This run uses the IHP SG13G2 PDK with a modified .lib file. The gates' delay, capacitance and power values were changed, so the results differ from those of the original IHP SG13G2. The other PDK files (.lef, .gds, wire RC) are unchanged.

## src/rtl/sl_transmitter.sv

```systemverilog
// sl_transmitter: serialises a parallel word LSB-first onto the two-wire SL bus.
// Each bit slot drives its symbol for PULSE_LEN clocks, then leaves a gap.
// The word is followed by an optional odd-parity slot and a stop slot.
// All outputs come straight from flops, so there is no input-to-output path.
module sl_transmitter #(
  parameter int BIT_PERIOD = 32,
  parameter int PULSE_LEN  = 16
) (
  input  logic        clk,
  input  logic        rst_n,
  input  logic [31:0] tx_data,
  input  logic [5:0]  tx_len,
  input  logic        tx_pe,
  input  logic        tx_valid,
  output logic        tx_ready,
  output logic        sl0,
  output logic        sl1,
  output logic        tx_done,
  output logic        tx_err
);

  localparam logic [1:0] S_IDLE   = 2'd0;
  localparam logic [1:0] S_DATA   = 2'd1;
  localparam logic [1:0] S_PARITY = 2'd2;
  localparam logic [1:0] S_STOP   = 2'd3;

  // Last counter value of a slot; the comparison width allows PULSE_LEN up to 255.
  localparam logic [7:0] LAST_CNT = 8'(BIT_PERIOD - 1);
  localparam logic [8:0] PULSE_W  = 9'(PULSE_LEN);

  // Odd parity over the low len bits: data plus parity carry an odd number of ones.
  function automatic logic odd_parity(input logic [31:0] data, input logic [5:0] len);
    logic [31:0] mask;
    if (len >= 6'd32) begin
      mask = 32'hFFFF_FFFF;
    end else begin
      mask = (32'd1 << len) - 32'd1;
    end
    return ~^(data & mask);
  endfunction

  // Active line symbol {sl0, sl1} for a slot of the given kind.
  function automatic logic [1:0] line_symbol(input logic [1:0] st, input logic data_bit,
                                             input logic par_bit);
    logic [1:0] sym;
    case (st)
      S_DATA:   sym = data_bit ? 2'b10 : 2'b01;
      S_PARITY: sym = par_bit  ? 2'b10 : 2'b01;
      S_STOP:   sym = 2'b00;
      default:  sym = 2'b11;
    endcase
    return sym;
  endfunction

  logic [1:0]  state_r, state_s;
  logic [7:0]  cycle_cnt_r, cycle_cnt_s;
  logic [5:0]  bit_cnt_r, bit_cnt_s;
  logic [31:0] shift_r, shift_s;
  logic [5:0]  len_r, len_s;
  logic        pe_r, pe_s;
  logic        par_r, par_s;
  logic        done_s, err_s;
  logic        ready_s;
  logic [1:0]  lines_s;
  logic        len_legal_s;
  logic        slot_end_s;

  logic        sl0_r, sl1_r, tx_ready_r, tx_done_r, tx_err_r;

  assign len_legal_s = (tx_len != 6'd0) && (tx_len <= 6'd32);
  assign slot_end_s  = (cycle_cnt_r == LAST_CNT);

  // Next-state logic: handshake, slot counting, bit shifting and frame sequencing.
  always_comb begin
    state_s     = state_r;
    cycle_cnt_s = cycle_cnt_r;
    bit_cnt_s   = bit_cnt_r;
    shift_s     = shift_r;
    len_s       = len_r;
    pe_s        = pe_r;
    par_s       = par_r;
    done_s      = 1'b0;
    err_s       = 1'b0;
    case (state_r)
      S_IDLE: begin
        if (tx_valid) begin
          if (len_legal_s) begin
            state_s     = S_DATA;
            cycle_cnt_s = 8'd0;
            bit_cnt_s   = 6'd0;
            shift_s     = tx_data;
            len_s       = tx_len;
            pe_s        = tx_pe;
            par_s       = odd_parity(tx_data, tx_len);
          end else begin
            err_s = 1'b1;
          end
        end else begin
          state_s = S_IDLE;
        end
      end
      S_DATA: begin
        if (slot_end_s) begin
          cycle_cnt_s = 8'd0;
          if (bit_cnt_r == (len_r - 6'd1)) begin
            state_s = pe_r ? S_PARITY : S_STOP;
          end else begin
            bit_cnt_s = bit_cnt_r + 6'd1;
            shift_s   = {1'b0, shift_r[31:1]};
          end
        end else begin
          cycle_cnt_s = cycle_cnt_r + 8'd1;
        end
      end
      S_PARITY: begin
        if (slot_end_s) begin
          cycle_cnt_s = 8'd0;
          state_s     = S_STOP;
        end else begin
          cycle_cnt_s = cycle_cnt_r + 8'd1;
        end
      end
      S_STOP: begin
        if (slot_end_s) begin
          cycle_cnt_s = 8'd0;
          bit_cnt_s   = 6'd0;
          shift_s     = 32'd0;
          state_s     = S_IDLE;
          done_s      = 1'b1;
        end else begin
          cycle_cnt_s = cycle_cnt_r + 8'd1;
        end
      end
      default: begin
        state_s     = S_IDLE;
        cycle_cnt_s = 8'd0;
        bit_cnt_s   = 6'd0;
      end
    endcase
  end

  // Output decode from the next state so the flops present each symbol on its slot edge.
  always_comb begin
    ready_s = 1'b0;
    lines_s = 2'b11;
    if (state_s == S_IDLE) begin
      ready_s = 1'b1;
      lines_s = 2'b11;
    end else begin
      ready_s = 1'b0;
      if ({1'b0, cycle_cnt_s} < PULSE_W) begin
        lines_s = line_symbol(state_s, shift_s[0], par_s);
      end else begin
        lines_s = 2'b11;
      end
    end
  end

  // State, datapath and output registers; reset idles the lines at once.
  always_ff @(posedge clk or negedge rst_n) begin
    if (!rst_n) begin
      state_r     <= S_IDLE;
      cycle_cnt_r <= 8'd0;
      bit_cnt_r   <= 6'd0;
      shift_r     <= 32'd0;
      len_r       <= 6'd0;
      pe_r        <= 1'b0;
      par_r       <= 1'b0;
      sl0_r       <= 1'b1;
      sl1_r       <= 1'b1;
      tx_ready_r  <= 1'b1;
      tx_done_r   <= 1'b0;
      tx_err_r    <= 1'b0;
    end else begin
      state_r     <= state_s;
      cycle_cnt_r <= cycle_cnt_s;
      bit_cnt_r   <= bit_cnt_s;
      shift_r     <= shift_s;
      len_r       <= len_s;
      pe_r        <= pe_s;
      par_r       <= par_s;
      sl0_r       <= lines_s[1];
      sl1_r       <= lines_s[0];
      tx_ready_r  <= ready_s;
      tx_done_r   <= done_s;
      tx_err_r    <= err_s;
    end
  end

  assign sl0      = sl0_r;
  assign sl1      = sl1_r;
  assign tx_ready = tx_ready_r;
  assign tx_done  = tx_done_r;
  assign tx_err   = tx_err_r;

endmodule

```

## config.mk

```make
export PLATFORM = ihp-sg13g2
export DESIGN_NAME = sl_transmitter
export DESIGN_NICKNAME = d
export VERILOG_FILES = /design/src/rtl/sl_transmitter.sv
export SDC_FILE = /design/constraint.sdc
export NUM_CORES = 1
export LEC_CHECK = 0
export ABC_AREA = 1
export BUFFER_PORTS_ARGS = -buffer_cell sg13g2_buf_2
export CAP_MARGIN = 10
export CORE_MARGIN = 20
export CORE_UTILIZATION = 64
export DETAILED_ROUTE_END_ITERATION = 8
export LIB_FILES = /design/modified/sg13g2_stdcell_typ_1p20V_25C.lib
export PLACE_DENSITY = 0.86
export SLEW_MARGIN = 25
export SYNTH_ARGS = -nofsm -noshare
export SYNTH_HDL_FRONTEND = slang
export SYNTH_SLANG_ARGS = --single-unit
```

## constraint.sdc

```tcl
create_clock -name clk -period 2.3 [get_ports clk]
set_input_delay 0.23 -clock clk [delete_from_list [all_inputs] [get_ports clk]]
set_output_delay 0.23 -clock clk [all_outputs]
set_load 0.1 [all_outputs]
```

## ihp-sg13g2_excerpts/config.mk

```make
# Some lines of ihp-sg13g2/config.mk
# A value set with ?= is a default, which the design's own settings replace.
export DONT_USE_CELLS += \
sg13g2_lgcp_1 \
sg13g2_sighold \
sg13g2_slgcp_1 \
sg13g2_dfrbp_2
export IO_PLACER_V ?= Metal2
export IO_PLACER_H ?= Metal3
export CORE_MARGIN ?= 17.5
export PLACE_DENSITY ?= 0.65
export MIN_ROUTING_LAYER    ?= Metal2
export MAX_ROUTING_LAYER    ?= Metal5
```

## ihp-sg13g2_excerpts/tech.lef

```lef
# Some lines of ihp-sg13g2/lef/sg13g2_tech.lef
LAYER Metal1
  TYPE ROUTING ;
  DIRECTION HORIZONTAL ;
  PITCH 0.42 ;
  WIDTH 0.16 ;
END Metal1
LAYER Metal2
  TYPE ROUTING ;
  DIRECTION VERTICAL ;
  PITCH 0.48 ;
  WIDTH 0.20 ;
END Metal2
LAYER Metal3
  TYPE ROUTING ;
  DIRECTION HORIZONTAL ;
  PITCH 0.42 ;
  WIDTH 0.20 ;
END Metal3
LAYER Metal4
  TYPE ROUTING ;
  DIRECTION VERTICAL ;
  PITCH 0.48 ;
  WIDTH 0.20 ;
END Metal4
LAYER Metal5
  TYPE ROUTING ;
  DIRECTION HORIZONTAL ;
  PITCH 0.42 ;
  WIDTH 0.20 ;
END Metal5
# Some lines of ihp-sg13g2/lef/sg13g2_stdcell.lef
SITE CoreSite
  CLASS CORE ;
  SIZE 0.48 BY 3.78 ;
END CoreSite
```

## ihp-sg13g2_excerpts/setRC.tcl

```tcl
# Some lines of ihp-sg13g2/setRC.tcl
# kohm/um and pF/um, for estimates until the routed wires are extracted.
set_layer_rc -layer Metal2 -resistance 2.53519E-03 -capacitance 1.69121E-04
set_layer_rc -layer Metal3 -resistance 1.54329E-03 -capacitance 1.82832E-04
set_layer_rc -layer Metal4 -resistance 6.31424E-04 -capacitance 1.66454E-04
set_layer_rc -layer Metal5 -resistance 6.84051E-04 -capacitance 8.57431E-05
set_wire_rc -signal -resistance 2.07259E-03 -capacitance 1.73072E-04
set_wire_rc -clock -resistance 2.48603E-03 -capacitance 1.44812E-04
```

## ihp-sg13g2_excerpts/modified/cells.lib

```liberty
/* modified .lib: these are not the original PDK's values */
/* Excerpt of the modified library that the flow read. Cells: for some kinds of gate, the type with
   the most total area after synthesis of the first run. It also covers part of the worst setup path
   after layout of the first run. Some of that path's arcs have their delay table, with only the
   index points near the path's slews and loads. Of an arc's conditions, only those that set its
   delay on the path are kept. The other tables are samples, cut to their first index points. Other
   cells, attributes and tables are omitted. */
/* /design/modified/sg13g2_stdcell_typ_1p20V_25C.lib (modified) */
library (sg13g2_stdcell_typ_1p20V_25C) {
  delay_model : table_lookup;
  capacitive_load_unit (1,pf);
  leakage_power_unit : "1pW";
  time_unit : "1ns";
  voltage_unit : "1V";
  nom_voltage : 1.2;
  power_lut_template (POWER_7x7ds1) {
    variable_1 : input_transition_time;
    variable_2 : total_output_net_capacitance;
  }
  lu_table_template (TIMING_DELAY_7x7ds1) {
    variable_1 : input_net_transition;
    variable_2 : total_output_net_capacitance;
  }
  power_lut_template (passive_POWER_7x1ds1) {
    variable_1 : input_transition_time;
  }
  cell (sg13g2_a21oi_1) {
    area : 9.072;
    cell_leakage_power : 60.6728;
    pin (Y) {
      direction : "output";
      function : "!((A1*A2)+B1)";
      timing () {
        related_pin : "B1";
        timing_sense : negative_unate;
        timing_type : combinational;
        when : "(A1 * !A2)";
        cell_fall (TIMING_DELAY_7x7ds1) {
          index_1 ("0.0186, 0.0966, 0.174");
          index_2 ("0.001, 0.0234");
          values ( \
            "0.0124662, 0.0416377", \
            "0.0246672, 0.0674929", \
            "0.0311597, 0.0868106" \
          );
        }
      }
      internal_power () {
        related_pin : "B1";
        rise_power (POWER_7x7ds1) {
          index_1 ("0.0186, 0.0966, 0.174");
          index_2 ("0.001, 0.0234");
          values ( \
            "0.0019843, 0.00238021", \
            "0.00193171, 0.00216001", \
            "0.00206797, 0.00209228" \
          );
        }
      }
    }
    pin (A1) {
      direction : "input";
      capacitance : 0.00198919;
      rise_capacitance : 0.00197071;
      fall_capacitance : 0.00200767;
    }
    pin (A2) {
      direction : "input";
      capacitance : 0.00201266;
      rise_capacitance : 0.00204324;
      fall_capacitance : 0.00198209;
    }
    pin (B1) {
      direction : "input";
      capacitance : 0.00189967;
      rise_capacitance : 0.00194621;
      fall_capacitance : 0.00185314;
    }
  }
  cell (sg13g2_buf_1) {
    area : 7.2576;
    cell_leakage_power : 84.9441;
    pin (X) {
      direction : "output";
      function : "A";
    }
    pin (A) {
      direction : "input";
      capacitance : 0.00181071;
      rise_capacitance : 0.00183418;
      fall_capacitance : 0.00178724;
    }
  }
  cell (sg13g2_buf_2) {
    area : 9.072;
    pin (X) {
      direction : "output";
      function : "A";
      timing () {
        related_pin : "A";
        timing_sense : positive_unate;
        timing_type : combinational;
        cell_fall (TIMING_DELAY_7x7ds1) {
          index_1 ("0.0186, 0.0966");
          index_2 ("0.001, 0.0468");
          values ( \
            "0.0335762, 0.0674124", \
            "0.0535308, 0.088082" \
          );
        }
      }
    }
    pin (A) {
      direction : "input";
      capacitance : 0.00209541;
      rise_capacitance : 0.0021304;
      fall_capacitance : 0.00206042;
    }
  }
  cell (sg13g2_dfrbpq_1) {
    area : 48.9888;
    cell_leakage_power : 372.677;
    pin (Q) {
      direction : "output";
      function : "IQ";
      timing () {
        related_pin : "CLK";
        timing_sense : non_unate;
        timing_type : rising_edge;
        cell_rise (TIMING_DELAY_7x7ds1) {
          index_1 ("0.0186, 0.0966, 0.174");
          index_2 ("0.001, 0.0234");
          values ( \
            "0.090661, 0.128502", \
            "0.112452, 0.150627", \
            "0.12734, 0.165445" \
          );
        }
      }
    }
    pin (CLK) {
      direction : "input";
      capacitance : 0.00218805;
      rise_capacitance : 0.00234579;
      fall_capacitance : 0.00200402;
      internal_power () {
        rise_power (passive_POWER_7x1ds1) {
          index_1 ("0.0186, 0.0966, 0.174");
          values ( \
            "0.00894791, 0.00863501, 0.00865639" \
          );
        }
      }
    }
    pin (D) {
      direction : "input";
      capacitance : 0.0011215;
      rise_capacitance : 0.00111353;
      fall_capacitance : 0.00112948;
    }
    pin (RESET_B) {
      direction : "input";
      capacitance : 0.00401846;
      rise_capacitance : 0.00402631;
      fall_capacitance : 0.00401192;
    }
    ff (IQ,IQN) {
      clear : "RESET_B'";
      clocked_on : "CLK";
      next_state : "D";
    }
  }
  cell (sg13g2_inv_1) {
    area : 5.4432;
    cell_leakage_power : 60.4831;
    pin (Y) {
      direction : "output";
      function : "!(A)";
      timing () {
        related_pin : "A";
        timing_sense : negative_unate;
        timing_type : combinational;
        cell_rise (TIMING_DELAY_7x7ds1) {
          index_1 ("0.0186, 0.0966");
          index_2 ("0.001, 0.0234");
          values ( \
            "0.0191252, 0.0789541", \
            "0.0370451, 0.118462" \
          );
        }
      }
    }
    pin (A) {
      direction : "input";
      capacitance : 0.00226529;
      rise_capacitance : 0.00230617;
      fall_capacitance : 0.00222441;
    }
  }
  cell (sg13g2_mux2_1) {
    area : 18.144;
    cell_leakage_power : 194.608;
    pin (X) {
      direction : "output";
      function : "(!S*A0)+(S*A1)";
      timing () {
        related_pin : "A0";
        timing_sense : positive_unate;
        timing_type : combinational;
        cell_rise (TIMING_DELAY_7x7ds1) {
          index_1 ("0.0186, 0.0966, 0.174");
          index_2 ("0.001, 0.0234, 0.039");
          values ( \
            "0.0777625, 0.147273, 0.190965", \
            "0.112718, 0.182556, 0.226343", \
            "0.136505, 0.207222, 0.25115" \
          );
        }
      }
    }
    pin (A0) {
      direction : "input";
      capacitance : 0.00236347;
      rise_capacitance : 0.00239956;
      fall_capacitance : 0.00232737;
    }
    pin (A1) {
      direction : "input";
      capacitance : 0.00245192;
      rise_capacitance : 0.00248787;
      fall_capacitance : 0.00241597;
    }
    pin (S) {
      direction : "input";
      capacitance : 0.00429276;
      rise_capacitance : 0.0043321;
      fall_capacitance : 0.00425343;
    }
  }
  cell (sg13g2_nand2_1) {
    area : 7.2576;
    cell_leakage_power : 47.9349;
    pin (Y) {
      direction : "output";
      function : "!(A*B)";
      timing () {
        related_pin : "A";
        timing_sense : negative_unate;
        timing_type : combinational;
        cell_fall (TIMING_DELAY_7x7ds1) {
          index_1 ("0.0186, 0.0966, 0.174, 0.3294");
          index_2 ("0.001, 0.0234, 0.039");
          values ( \
            "0.0198985, 0.0819337, 0.124003", \
            "0.0349346, 0.109295, 0.151917", \
            "0.04341, 0.132791, 0.178325", \
            "0.0550004, 0.169722, 0.223141" \
          );
        }
      }
      internal_power () {
        related_pin : "B";
        rise_power (POWER_7x7ds1) {
          index_1 ("0.0186, 0.0966");
          index_2 ("0.001, 0.0234");
          values ( \
            "0.00201406, 0.00216639", \
            "0.00185655, 0.00202584" \
          );
        }
      }
    }
    pin (A) {
      direction : "input";
      capacitance : 0.00230874;
      rise_capacitance : 0.00234211;
      fall_capacitance : 0.00227538;
    }
    pin (B) {
      direction : "input";
      capacitance : 0.0023825;
      rise_capacitance : 0.00247682;
      fall_capacitance : 0.00228816;
    }
  }
  cell (sg13g2_nor2_1) {
    area : 7.2576;
    cell_leakage_power : 90.3866;
    pin (Y) {
      direction : "output";
      function : "!(A+B)";
    }
    pin (A) {
      direction : "input";
      capacitance : 0.0026758;
      rise_capacitance : 0.00265072;
      fall_capacitance : 0.00270088;
    }
    pin (B) {
      direction : "input";
      capacitance : 0.00256877;
      rise_capacitance : 0.00263364;
      fall_capacitance : 0.0025039;
    }
  }
  cell (sg13g2_nor2_2) {
    area : 10.8864;
    pin (Y) {
      direction : "output";
      function : "!(A+B)";
      timing () {
        related_pin : "A";
        timing_sense : negative_unate;
        timing_type : combinational;
        cell_rise (TIMING_DELAY_7x7ds1) {
          index_1 ("0.0186, 0.0966");
          index_2 ("0.0234, 0.039");
          values ( \
            "0.105141, 0.150044", \
            "0.135529, 0.18122" \
          );
        }
      }
    }
    pin (A) {
      direction : "input";
      capacitance : 0.00510692;
      rise_capacitance : 0.00506669;
      fall_capacitance : 0.00514716;
    }
    pin (B) {
      direction : "input";
      capacitance : 0.0049318;
      rise_capacitance : 0.00506099;
      fall_capacitance : 0.00480261;
    }
  }
  cell (sg13g2_o21ai_1) {
    area : 9.072;
    cell_leakage_power : 102.578;
    pin (Y) {
      direction : "output";
      function : "!((A1+A2)*B1)";
      timing () {
        related_pin : "A1";
        timing_sense : negative_unate;
        timing_type : combinational;
        cell_rise (TIMING_DELAY_7x7ds1) {
          index_1 ("0.0186, 0.0966, 0.174");
          index_2 ("0.001, 0.0234");
          values ( \
            "0.0487943, 0.163248", \
            "0.0696043, 0.186903", \
            "0.0831353, 0.207148" \
          );
        }
      }
    }
    pin (A1) {
      direction : "input";
      capacitance : 0.00236009;
      rise_capacitance : 0.00242493;
      fall_capacitance : 0.00229524;
    }
    pin (A2) {
      direction : "input";
      capacitance : 0.00233842;
      rise_capacitance : 0.00246928;
      fall_capacitance : 0.00220756;
    }
    pin (B1) {
      direction : "input";
      capacitance : 0.00224674;
      rise_capacitance : 0.00230973;
      fall_capacitance : 0.00218375;
    }
  }
  cell (sg13g2_or2_1) {
    area : 9.072;
    cell_leakage_power : 59.7454;
    pin (X) {
      direction : "output";
      function : "(A+B)";
      timing () {
        related_pin : "A";
        timing_sense : positive_unate;
        timing_type : combinational;
        cell_rise (TIMING_DELAY_7x7ds1) {
          index_1 ("0.0186, 0.0966");
          index_2 ("0.001, 0.0234");
          values ( \
            "0.0315654, 0.068511", \
            "0.052377, 0.0896157" \
          );
        }
      }
    }
    pin (A) {
      direction : "input";
      capacitance : 0.00195031;
      rise_capacitance : 0.00194285;
      fall_capacitance : 0.00195777;
    }
    pin (B) {
      direction : "input";
      capacitance : 0.00181472;
      rise_capacitance : 0.00185568;
      fall_capacitance : 0.00177376;
    }
  }
  cell (sg13g2_xnor2_1) {
    area : 14.5152;
    cell_leakage_power : 99.3312;
    pin (Y) {
      direction : "output";
      function : "!(A^B)";
      timing () {
        related_pin : "A";
        timing_sense : non_unate;
        timing_type : combinational;
        cell_rise (TIMING_DELAY_7x7ds1) {
          index_1 ("0.0186, 0.0966");
          index_2 ("0.001, 0.0234, 0.039");
          values ( \
            "0.0375333, 0.128626, 0.190679", \
            "0.0565371, 0.150822, 0.213127" \
          );
        }
      }
    }
    pin (A) {
      direction : "input";
      capacitance : 0.00477852;
      rise_capacitance : 0.00480673;
      fall_capacitance : 0.00475031;
    }
    pin (B) {
      direction : "input";
      capacitance : 0.00432506;
      rise_capacitance : 0.00434317;
      fall_capacitance : 0.00430696;
    }
  }
}
```

# results with the modified .lib
Cells and area after synthesis of the first run, for the excerpt's cell types
{ "synth_cells_by_type": {"columns": ["cell_type", "count", "area_um2"], "rows": [
  ["dfrbpq_1", 61, 2988.3],
  ["nand2_1", 152, 1103.2],
  ["a21oi_1", 57, 517.1],
  ["inv_1", 86, 468.1],
  ["o21ai_1", 20, 181.4],
  ["xnor2_1", 12, 174.2],
  ["nor2_1", 17, 123.4],
  ["nor2_2", 9, 98.0],
  ["buf_1", 8, 58.1],
  ["buf_2", 6, 54.4],
  ["mux2_1", 1, 18.1],
  ["or2_1", 2, 18.1],
  ["other types (16)", 146, 1559.2],
  ["total", 577, 7361.6]
]} }

Slew, load and delay along the final worst setup path of the first run
With extracted wires. A load is pins plus wire; the timer also models wire resistance, so a delay can differ from the table's value at that load.
{ "layout_path_start": {"path_kind": "in2reg", "port_arrival_ns": 0.2300} }
{ "layout_path_arcs": {"columns": ["cell_type", "arc", "edges", "wire_delay_in_ns", "input_transition_ns", "fanout", "load_pF", "cell_delay_ns"], "rows": [
  ["buf_2", "A->X", "fall->fall", 0.0000, 0.0001, 5, 0.0182, 0.0414],
  ["nor2_2", "A->Y", "fall->rise", 0.0001, 0.0215, 7, 0.0320, 0.1306],
  ["nand2_1", "A->Y", "rise->fall", 0.0007, 0.1436, 2, 0.0113, 0.0783],
  ["inv_2", "A->Y", "fall->rise", 0.0002, 0.0617, 2, 0.0057, 0.0325],
  ["nand2_1", "A->Y", "rise->fall", 0.0000, 0.0248, 2, 0.0061, 0.0355],
  ["inv_1", "A->Y", "fall->rise", 0.0000, 0.0320, 2, 0.0116, 0.0523],
  ["nor2_2", "A->Y", "rise->fall", 0.0001, 0.0516, 3, 0.0123, 0.0509],
  ["nand2b_1", "B->Y", "fall->rise", 0.0001, 0.0346, 5, 0.0174, 0.0535],
  ["buf_1", "A->X", "rise->rise", 0.0001, 0.0555, 5, 0.0205, 0.0674],
  ["a21oi_2", "A1->Y", "rise->fall", 0.0003, 0.0502, 6, 0.0221, 0.0530],
  ["inv_2", "A->Y", "fall->rise", 0.0002, 0.0466, 5, 0.0236, 0.0565],
  ["buf_1", "A->X", "rise->rise", 0.0002, 0.0541, 6, 0.0195, 0.0656],
  ["buf_1", "A->X", "rise->rise", 0.0002, 0.0480, 8, 0.0264, 0.0748],
  ["buf_1", "A->X", "rise->rise", 0.0007, 0.0626, 7, 0.0251, 0.0763],
  ["a21oi_1", "B1->Y", "rise->fall", 0.0004, 0.0596, 1, 0.0082, 0.0305],
  ["a22oi_1", "B2->Y", "fall->rise", 0.0001, 0.0387, 1, 0.0045, 0.0432]
]} }
{ "layout_path_end": {"t_arrival_ns": 1.1759, "t_required_ns": 2.3797, "path_slack_ns": 1.2038} }

# results with the modified .lib
==> impl_metrics.csv, run 1 <==
group,metric,value,unit
outcome,status,"complete, but fails checks",
outcome,violations,"max-fanout violations",
routing,ant_nets,0,
cts,cts_buffers,17,
min_path,min-delay-start,"shift_r[21]",
cts,cts_tree,"done",
synth,yosysMostFrequentCell,"nand2_1",
layout,final_nets,695,
pwr,p_leak,181.9,nW
synth,yosys.area.top_type_share,40.59,%
synth,synth_ff_type,"dfrbpq_1",
setup_path,crit_arrival,1180,ps
setup_path,cp_max_fo,8,
cts,clk_pin_slew_worst_paths,10,ps
synth,syn_avg_cell_area,12.76,sq um
setup_path,rrSetupSlack,1210,ps
die,die_y,147.3,um
sta,skew,4.481,ps
layout,fin_cells,654,
sta,slew_headroom,93.13,%
synth,ys_top_cells_by_count,"152 x nand2_1, 86 x inv_1, 61 x dfrbpq_1, 57 x a21oi_1, 39 x nand3_1",
die,die_area,0.02169,sq mm
cts,cts_hold_buf,0,
routing,avgViaCountPerCell,6.021,
sta,setup_tns,0,ps
synth,syn_nets,619,
synth,synth-seq-area-share,40.59,%
sta,rsz0062_at_grt,"false",
die,die_x,147.3,um
pwr,ir_drop,5281,uV
setup_path,rr_startpoint,"len_r[1]",
cts,ctsHtreeMaxLevel,4,
flow_run,cap_violations,0,
die,initial_utilization,67.40,%
layout,fin_util,75.02,%
setup_path,start_kind,"input port",
die,taps,0,
sta,finalHoldViolations,0,
routing,drtIter0Drc,246,
sta,drv_fanout,1,
sta,slew_violations,0,
setup_path,critical_path_required,2380,ps
synth,yosysWarnings,1,
placed_design,io_buffer_count,46,
routing,wire_per_inst,21.28,um
cts,postCtsSetupBuffers,0,
setup_path,r2r_cells,15,
synth,synth_cells,577,
placed_design,post-place-ws,1061,ps
routing,drt_first_pass_iters,4,
sta,fmax,0.9122,GHz
layout,area_growth,11.31,%
synth,synth_cell_types,28,
global_routing,grt_max_degree,17,
placed_design,place_inst,634,
die,io_pins,47,
cts,root_buffer,"buf_4",
cts,cts_num_sinks,61,
min_path,whs_path_depth,2,
layout,antenna_cells,0,
global_routing,grt_first_pass_wirelength,22090,um
setup_path,critPathKind,"in -> reg",
synth,yosys.area.top_type,"dfrbpq_1",
sta,finalSetupViolCount,0,
cts,cts_resized,0,
global_routing,grt_pass1_vias,3791,
routing,drcViolationCount,0,
sta,fin_crit_sh,47.66,%
layout,layout-drive-gt1-share,16.97,%
routing,via_count,3938,
sta,setup_ws,1204,ps
min_path,min_to,"shift_r[21]",
routing,routed_wirelength,13920,um
synth,synth_seq_cells,61,
pwr,p_per_area,410.6,mW/mm^2
global_routing,grt.overflow.total,0,
synth,syn_area,0.007363,sq mm
cts,clock_path_buffers,2,
sta,min_period,1096,ps
global_routing,antenna_found_initial,0,
sta,worstMarginPinSlew,172.4,ps
die,rows,27,
setup_path,r2r_end,"shift_r[29]",
synth,synth_area_leaders,"dfrbpq_1 41%, nand2_1 15%, a21oi_1 7.0%",
placed_design,dp_hpwl,11250,um
min_path,hp-class,"reg -> reg",
global_routing,grt_usage,8.864,%
cts,clk_latency,150,ps
setup_path,worst_setup_path_end_kind,"register",
placed_design,globalplace.congestion,0.5043,
die,core,0.01092,sq mm
-- power breakdown --
group	internal [mW]	switching, mW
Clock	0.387	0.258
Sequential	1.67	0.158
Combinational	0.369	0.520
Total	2.43	0.935
-- per-stage QoR --
step,total power [mW],cell area (sq um),hold slack (ps)
CTS,3.373,8196,162.4
detailed placement,2.708,7787,157.9
floorplan,2.464,7363,149.6
global placement,2.645,7787,154.7
global route,3.552,8196,165.8
finish,3.365,8196,162.5
-- kinds of logic (layout without fill, tap and decap cells) --
logic type / Yosys count / after routing / synth area share [%]
flops: 61 / 61 / 40.59
buf+inv: 125 / 202 / 11.29
compound gates: 122 / 122 / 16.67
xor+xnor: 18 / 18 / 3.549
simple gates: 250 / 250 / 27.65
mux: 1 / 1 / 0.2465
-- cell usage in the layout (no fill, tap or decap), types with 2 or more instances in the layout --
cell type | Yosys | layout
nor3_2 | 2 | 2
xor2_1 | 6 | 6
a21o_1 | 4 | 4
buf_2 | 6 | 46
inv_4 | 2 | 2
a22oi_1 | 32 | 32
o21ai_1 | 20 | 20
dfrbpq_1 | 61 | 61
nor2_1 | 17 | 17
inv_2 | 17 | 17
buf_1 | 8 | 31
buf_8 | 2 | 16
nand3_1 | 39 | 39
nand2_2 | 10 | 10
nor2_2 | 9 | 9
xnor2_1 | 12 | 12
nand4_1 | 6 | 6
a21oi_2 | 8 | 8
or2_1 | 2 | 2
nand2_1 | 152 | 152
a21oi_1 | 57 | 57
nand2b_1 | 8 | 8
nand3b_1 | 4 | 4
inv_1 | 86 | 89
-- registers in the layout, summed over array words and instances, names as in the netlist --
signal / cells
bit_cnt_r: 6
cycle_cnt_r: 8
len_r: 6
par_r: 1
pe_r: 1
shift_r: 32
sl0: 1
sl1: 1
state_r: 2
tx_done: 1
tx_err: 1
tx_ready: 1
-- worst max path at each step --
stage | slack [ps] | to | cells after the start | startpoint
2_1_floorplan | 1390 | sl0 | 14 | tx_len[2]
3_3_place_gp | 1160 | shift_r[13] | 16 | tx_len[2]
3_5_place_dp | 1060 | shift_r[29] | 16 | tx_len[2]
4_1_cts | 1210 | shift_r[14] | 15 | len_r[1]
5_1_grt | 1100 | shift_r[29] | 15 | len_r[1]
6_report | 1200 | shift_r[29] | 16 | tx_len[2]
-- cell type report --
cell class                      instances  area, sq um
Multi-Input combinational cell        391         3544
Sequential cell                        61         2988
Fill cell                             511         2729
Timing Repair Buffer                   77        642.3
Inverter                              105        613.3
Clock buffer                           17        391.9
Clock inverter                          3        16.33
-- metal layers --
layer	wire, um	global-route usage (%)
Metal5	9	0
Metal4	842	0.5564
Metal3	5677	12.79
Metal2	7389	23.52
-- critical path, cell delays in order --
cell and delay [ps]:
buf_2 40, nor2_2 130, nand2_1 80, inv_2 30, nand2_1 40, inv_1 50
nor2_2 50, nand2b_1 50, buf_1 70, a21oi_2 50, inv_2 60, buf_1 70
buf_1 70, buf_1 80, a21oi_1 30, a22oi_1 40
(Power assumes the default switching activity.)
==> run 2: changes to the inputs <==
--- a/config.mk
+++ b/config.mk
@@ -9,10 +9,10 @@
 export BUFFER_PORTS_ARGS = -buffer_cell sg13g2_buf_2
 export CAP_MARGIN = 10
 export CORE_MARGIN = 20
-export CORE_UTILIZATION = 64
+export CORE_UTILIZATION = 54
 export DETAILED_ROUTE_END_ITERATION = 8
 export LIB_FILES = /design/modified/sg13g2_stdcell_typ_1p20V_25C.lib
-export PLACE_DENSITY = 0.86
+export PLACE_DENSITY = 0.77
 export SLEW_MARGIN = 25
 export SYNTH_ARGS = -nofsm -noshare
 export SYNTH_HDL_FRONTEND = slang
==> constraint.sdc (replaced) <==
create_clock -name clk -period 0.9 [get_ports clk]
set_input_delay 0.09 -clock clk [delete_from_list [all_inputs] [get_ports clk]]
set_output_delay 0.09 -clock clk [all_outputs]
set_load 0.1 [all_outputs]
# results with the modified .lib
==> run 2 against run 1 <==
The flow finishes with violations (max-fanout violations, negative setup slack). Die area is 13% higher. Non-clock buffer count rose by 47. Critical path depth down 3. Combinational power grew to 3.1 times the previous value. Critical path type is now reg -> reg. Largest cell class unchanged. Highest routed layer is now Metal4.
==> impl_metrics.csv, run 2 (synthesized netlist as in run 1, its figures left out) <==
group,metric,value,unit
global_routing,grtUsagemetal3,12.42,%
die,die_y,156.8,um
global_routing,metal2_usage,22.21,%
setup_path,startpoint,"len_r[2]",
setup_path,r2r_end,"sl1",
global_routing,grt_first_pass_wirelength,23620,um
sta,hold_ws,36.61,ps
die,initial_utilization,55.90,%
min_path,hp-class,"in -> reg",
global_routing,grt_busiest_layer,"Metal2",
die,taps,0,
setup_path,r2r_cells,13,
setup_path,rrSetupSlack,-30,ps
sta,worstMarginPinSlew,138.5,ps
global_routing,antenna_found_initial,0,
sta,finalSetupViolCount,5,
setup_path,rr_startpoint,"len_r[2]",
cts,clk_latency,150,ps
layout,layout_commonest_cell,"nand2_1",
setup_path,crit_arrival,1010,ps
setup_path,endpoint,"sl1",
min_path,whs_path_depth,3,
layout,layout-drive-gt1-share,23.54,%
sta,min_period,927.4,ps
routing,drt_first_pass_iters,4,
sta,setup_ws,-27.38,ps
sta,slew_headroom,94.48,%
die,die_x,156.8,um
global_routing,grt.overflow.total,0,
outcome,violations,"max-fanout violations, negative setup slack",
die,core,0.01317,sq mm
pwr,p_total,9.083,mW
sta,rsz0062_at_grt,"true",
routing,routed_wirelength,14940,um
layout,area_growth,21.07,%
setup_path,critPathKind,"reg -> reg",
routing,avgViaCountPerCell,5.819,
die,die_area,0.02458,sq mm
pwr,p_per_area,1019,mW/mm^2
die,rows,30,
sta,fmax,1.078,GHz
placed_design,post-place-ws,-32.58,ps
sta,fin_crit_sh,103.0,%
outcome,status,"complete, but fails checks",
routing,ant_nets,0,
cts,root_buffer,"buf_4",
layout,fillers,656,
placed_design,place_inst,666,
placed_design,globalplace.congestion,0.5027,
routing,drcViolationCount,0,
layout,top_register,"shift_r",
sta,finalHoldViolations,0,
layout,final_nets,742,
cts,cts_num_sinks,61,
placed_design,dp_hpwl,11760,um
sta,skew,2.312,ps
setup_path,cp_max_fo,5,
global_routing,grt_usage,8.419,%
cts,clock_path_buffers,2,
layout,largest_reg_flops,32,
cts,cts_tree,"done",
cts,cts_buffers,17,
layout,most-common-layout-cells,"136 x nand2_1, 88 x inv_1, 60 x buf_2",
die,io_pins,47,
setup_path,worst_setup_path_end_kind,"register",
routing,drtIter0Drc,221,
pwr,ir_drop,19320,uV
sta,drv_fanout,1,
global_routing,grt_util_metal4,0.2649,%
placed_design,io_buffer_count,46,
flow_run,cap_violations,0,
setup_path,start_kind,"register",
sta,slew_violations,0,
cts,ctsHtreeMaxLevel,4,
global_routing,grt_max_degree,17,
pwr,p_leak,281.2,nW
layout,reg.largest.list,"shift_r (32), cycle_cnt_r (8)",
routing,via_count,4079,
routing,wire_per_inst,21.31,um
layout,antenna_cells,0,
cts,cts_hold_buf,0,
layout,fin_cells,701,
cts,clk_pin_slew_worst_paths,10,ps
setup_path,critical_path_required,980,ps
global_routing,grt_pass1_vias,4033,
[run 2: where the power goes]
group / internal, mW / switching [mW]
Combinational: 1.24 / 1.49
Sequential: 4.28 / 0.417
Clock: 0.989 / 0.666
[run 2: area by class of cell]
| type | instances | area, sq um | area share [%] |
|---|---|---|---|
| multi-input combinational | 391 | 3642 | 40.85 |
| sequential | 61 | 2992 | 33.56 |
| timing repair buffer | 124 | 1246 | 13.98 |
| inverter | 105 | 626.0 | 7.022 |
| clock buffer | 17 | 391.9 | 4.396 |
| clock inverter | 3 | 16.33 | 0.1832 |
[run 2: per-stage QoR]
| stage | TNS, ps | cell area, sq um | utilization (%) |
|---|---|---|---|
| floorplan | 0 | 7363 | - |
| global placement | 0 | 8049 | 61.10 |
| detailed placement | -622.5 | 8049 | 61.10 |
| CTS | 0 | 8471 | 64.31 |
| global route | -2990 | 8914 | 67.67 |
| finish | -54.67 | 8914 | 67.67 |
[run 2: worst min path at each step]
stage                         endpoint        start
after floorplan           bit_cnt_r[0]        rst_n
after global placement      shift_r[3]   shift_r[4]
after detailed placement   shift_r[24]  shift_r[25]
after CTS                  shift_r[31]  tx_data[31]
after global routing       shift_r[31]  tx_data[31]
final                      shift_r[31]  tx_data[31]
[run 2: worst max-delay path: stages (launching register included)]
cell and delay (ps):
dfrbpq_2 110, inv_4 20, nand3_1 50, buf_2 50, buf_1 40, xnor2_1 60, xnor2_1 70, nor3_2 100
buf_2 60, nand4_1 70, nand2_2 50, nand4_1 80, inv_1 60, nor2_2 40
[run 2: what timing repair did]
item                                   CTS  global route
pin swaps                                1            16
setup endpoints to repair               35            41
gates resized for setup                  1            59
endpoints found under the hold margin    0             0
setup buffers                            1            14
[run 2: metal layers]
layer,vias to the layer above,routed length (um)
Metal5,-,0
Metal2,1788,8294
Metal1,2156,-
Metal3,135,5880
Metal4,0,764
==> run 3: changes to the inputs <==
--- a/config.mk
+++ b/config.mk
@@ -11,6 +11,7 @@
 export CORE_MARGIN = 20
 export CORE_UTILIZATION = 54
 export DETAILED_ROUTE_END_ITERATION = 8
+export GPL_TIMING_DRIVEN = 0
 export LIB_FILES = /design/modified/sg13g2_stdcell_typ_1p20V_25C.lib
 export PLACE_DENSITY = 0.77
 export SLEW_MARGIN = 25
# results with the modified .lib
==> run 3 against run 2 <==
The flow still finishes with violations (max-fanout violations, negative setup slack). Worst setup slack better by 20 ps. Maximum frequency up 2.2%. Critical path depth up 1. Utilization up 1.4 points. Wire length up 6.1%. Count of clock-buffer cells in the layout unchanged. Worst hold slack worse by 2.6 ps. Sequential share of layout area down 0.62 points. Total power up 0.66%. Clock skew up 1.3 ps. Die area unchanged. Design area up 2.1%.
==> impl_metrics.csv, run 3 (synthesized netlist as in run 1, its figures left out) <==
group,metric,value,unit
global_routing,antenna_found_initial,0,
setup_path,worst_setup_path_end_kind,"register",
sta,finalHoldViolations,0,
placed_design,dp_hpwl,12020,um
setup_path,critPathKind,"reg -> reg",
layout,top_register,"shift_r",
routing,routed_wirelength,15850,um
cts,root_buffer,"buf_4",
layout,layout-drive-gt1-share,24.03,%
placed_design,place_inst,648,
sta,min_period,907.0,ps
sta,drv_fanout,1,
pwr,p_total,9.143,mW
layout,fin_cells,695,
layout,final_nets,736,
layout,fillers,649,
die,die_y,156.8,um
sta,slew_violations,0,
routing,wire_per_inst,22.80,um
flow_run,cap_violations,0,
setup_path,rr_startpoint,"len_r[0]",
sta,rsz0062_at_grt,"true",
routing,avgViaCountPerCell,6.013,
setup_path,start_kind,"register",
setup_path,r2r_cells,14,
cts,clock_path_buffers,2,
sta,fmax,1.103,GHz
placed_design,globalplace.congestion,0.5024,
sta,slew_headroom,94.24,%
placed_design,io_buffer_count,46,
routing,drtIter0Drc,287,
min_path,hp-class,"in -> reg",
outcome,violations,"max-fanout violations, negative setup slack",
cts,clk_pin_slew_worst_paths,20,ps
cts,ctsHtreeMaxLevel,4,
routing,via_count,4179,
layout,largest_reg_flops,32,
sta,skew,3.572,ps
global_routing,grt_pass1_vias,3908,
die,die_x,156.8,um
pwr,p_switching,2.579,mW
pwr,p_clk_share,18.2,%
die,initial_utilization,55.90,%
layout,antenna_cells,0,
routing,drt_first_pass_iters,5,
global_routing,grt.overflow.total,0,
global_routing,grt_usage,8.801,%
setup_path,cp_max_fo,3,
routing,metal4WireLength,1186,um
routing,drcViolationCount,0,
outcome,status,"complete, but fails checks",
pwr,comb_power_share,30.7,%
die,rows,30,
setup_path,crit_arrival,1000,ps
min_path,whs_path_depth,3,
sta,fin_crit_sh,100.8,%
cts,clk_latency,160,ps
die,taps,0,
min_path,min-delay-start,"tx_data[31]",
pwr,p_int,6.564,mW
pwr,p_per_area,1005,mW/mm^2
sta,worstMarginPinSlew,144.5,ps
routing,metal3_wirelength,6385,um
setup_path,r2r_end,"sl0",
die,core,0.01317,sq mm
pwr,p_leak,274.7,nW
layout,layout_commonest_cell,"nand2_1",
pwr,swShare,28.21,%
pwr,ir_drop,23120,uV
routing,metal2_length,8275,um
setup_path,rrSetupSlack,-7,ps
sta,finalSetupViolCount,3,
routing,ant_nets,0,
layout,reg.largest.list,"shift_r (32), cycle_cnt_r (8)",
cts,cts_tree,"done",
global_routing,grt_first_pass_wirelength,24100,um
cts,cts_buffers,17,
die,io_pins,47,
min_path,min_to,"shift_r[31]",
cts,cts_num_sinks,61,
sta,setup_ws,-7.007,ps
die,die_area,0.02458,sq mm
layout,area_growth,23.56,%
setup_path,critical_path_required,990,ps
pwr,seqPwrFrac,51.1,%
global_routing,grt_max_degree,17,
layout,most-common-layout-cells,"140 x nand2_1, 87 x inv_1, 56 x dfrbpq_1",
placed_design,post-place-ws,-170.7,ps
-- run 3: changes by cell type in the layout (fill, tap and decap cells not counted), moves of 2 or more --
cell      previous run  this run
inv_2               15        17
nand2_2             26        22
buf_16               2         8
buf_2               60        55
nand2_1            136       140
a21oi_1             51        54
a21oi_2             14        11
buf_1               51        41
dfrbpq_2             2         5
buf_4                3         5
dfrbpq_1            59        56
-- run 3: critical path, cell delays in order (launching register included) --
cell and delay (ps):
dfrbpq_2 100, inv_2 20, nand3_1 70, buf_1 50, xnor2_1 60, xnor2_1 70
nor3_2 120, buf_2 60, a21oi_2 40, or2_1 70, a21oi_2 40, inv_4 20
nand2_2 20, nand3_1 60, inv_2 20
-- run 3: repair_timing --
| action | 4_1_cts | 5_1_grt |
|---|---|---|
| hold buffers | 0 | 0 |
| resized for setup | 28 | 51 |
| pin swaps | 6 | 33 |
| setup buffers | 11 | 18 |
| cloned | 0 | 0 |
| setup endpoints to repair | 37 | 40 |
-- run 3: cell type report --
class | instances | area (sq um) | area share [%]
timing repair buffer | 100 | 1161 | 12.76
multi-input combinational | 391 | 3614 | 39.73
clock buffer | 17 | 391.9 | 4.308
sequential | 61 | 2997 | 32.95
clock inverter | 3 | 16.33 | 0.1795
buffer | 18 | 292.1 | 3.211
inverter | 105 | 624.2 | 6.861
-- run 3: routing by layer --
layer,track usage (%),part of all wire (%)
Metal5,0,0
Metal4,0.07569,7.5
Metal3,12.82,40
Metal2,23.63,52
-- run 3: worst max-delay path by stage --
stage | cells after the start | endpoint | from
CTS | 16 | shift_r[28] | len_r[0]
global route | 14 | sl0 | len_r[1]
floorplan | 16 | sl0 | cycle_cnt_r[0]
finish | 14 | sl0 | len_r[0]
global placement | 15 | sl0 | tx_len[0]
detailed placement | 16 | shift_r[28] | len_r[1]
-- run 3: power groups by stage --
stage                     sequential [mW]  clock (mW)  combinational, mW
after global placement               4.61           0               2.20
after detailed placement             4.65           0               2.34
final                                4.67        1.67               2.81
after global routing                 4.76        1.82               3.13
after floorplan                      4.55           0               1.75
after CTS                            4.65        1.70               2.51
-- run 3: through the flow --
step / hold slack, ps / utilization (%) / cell area [sq um] / setup TNS (ps)
after floorplan: 146.3 / - / 7363 / 0
after global placement: 153.9 / 59.06 / 7780 / -874.9
after detailed placement: 157.1 / 60.44 / 7962 / -4652
after CTS: 22.23 / 65.22 / 8591 / 0
after global routing: 27.57 / 69.06 / 9097 / -1891
final: 34.03 / 69.06 / 9097 / -9.770
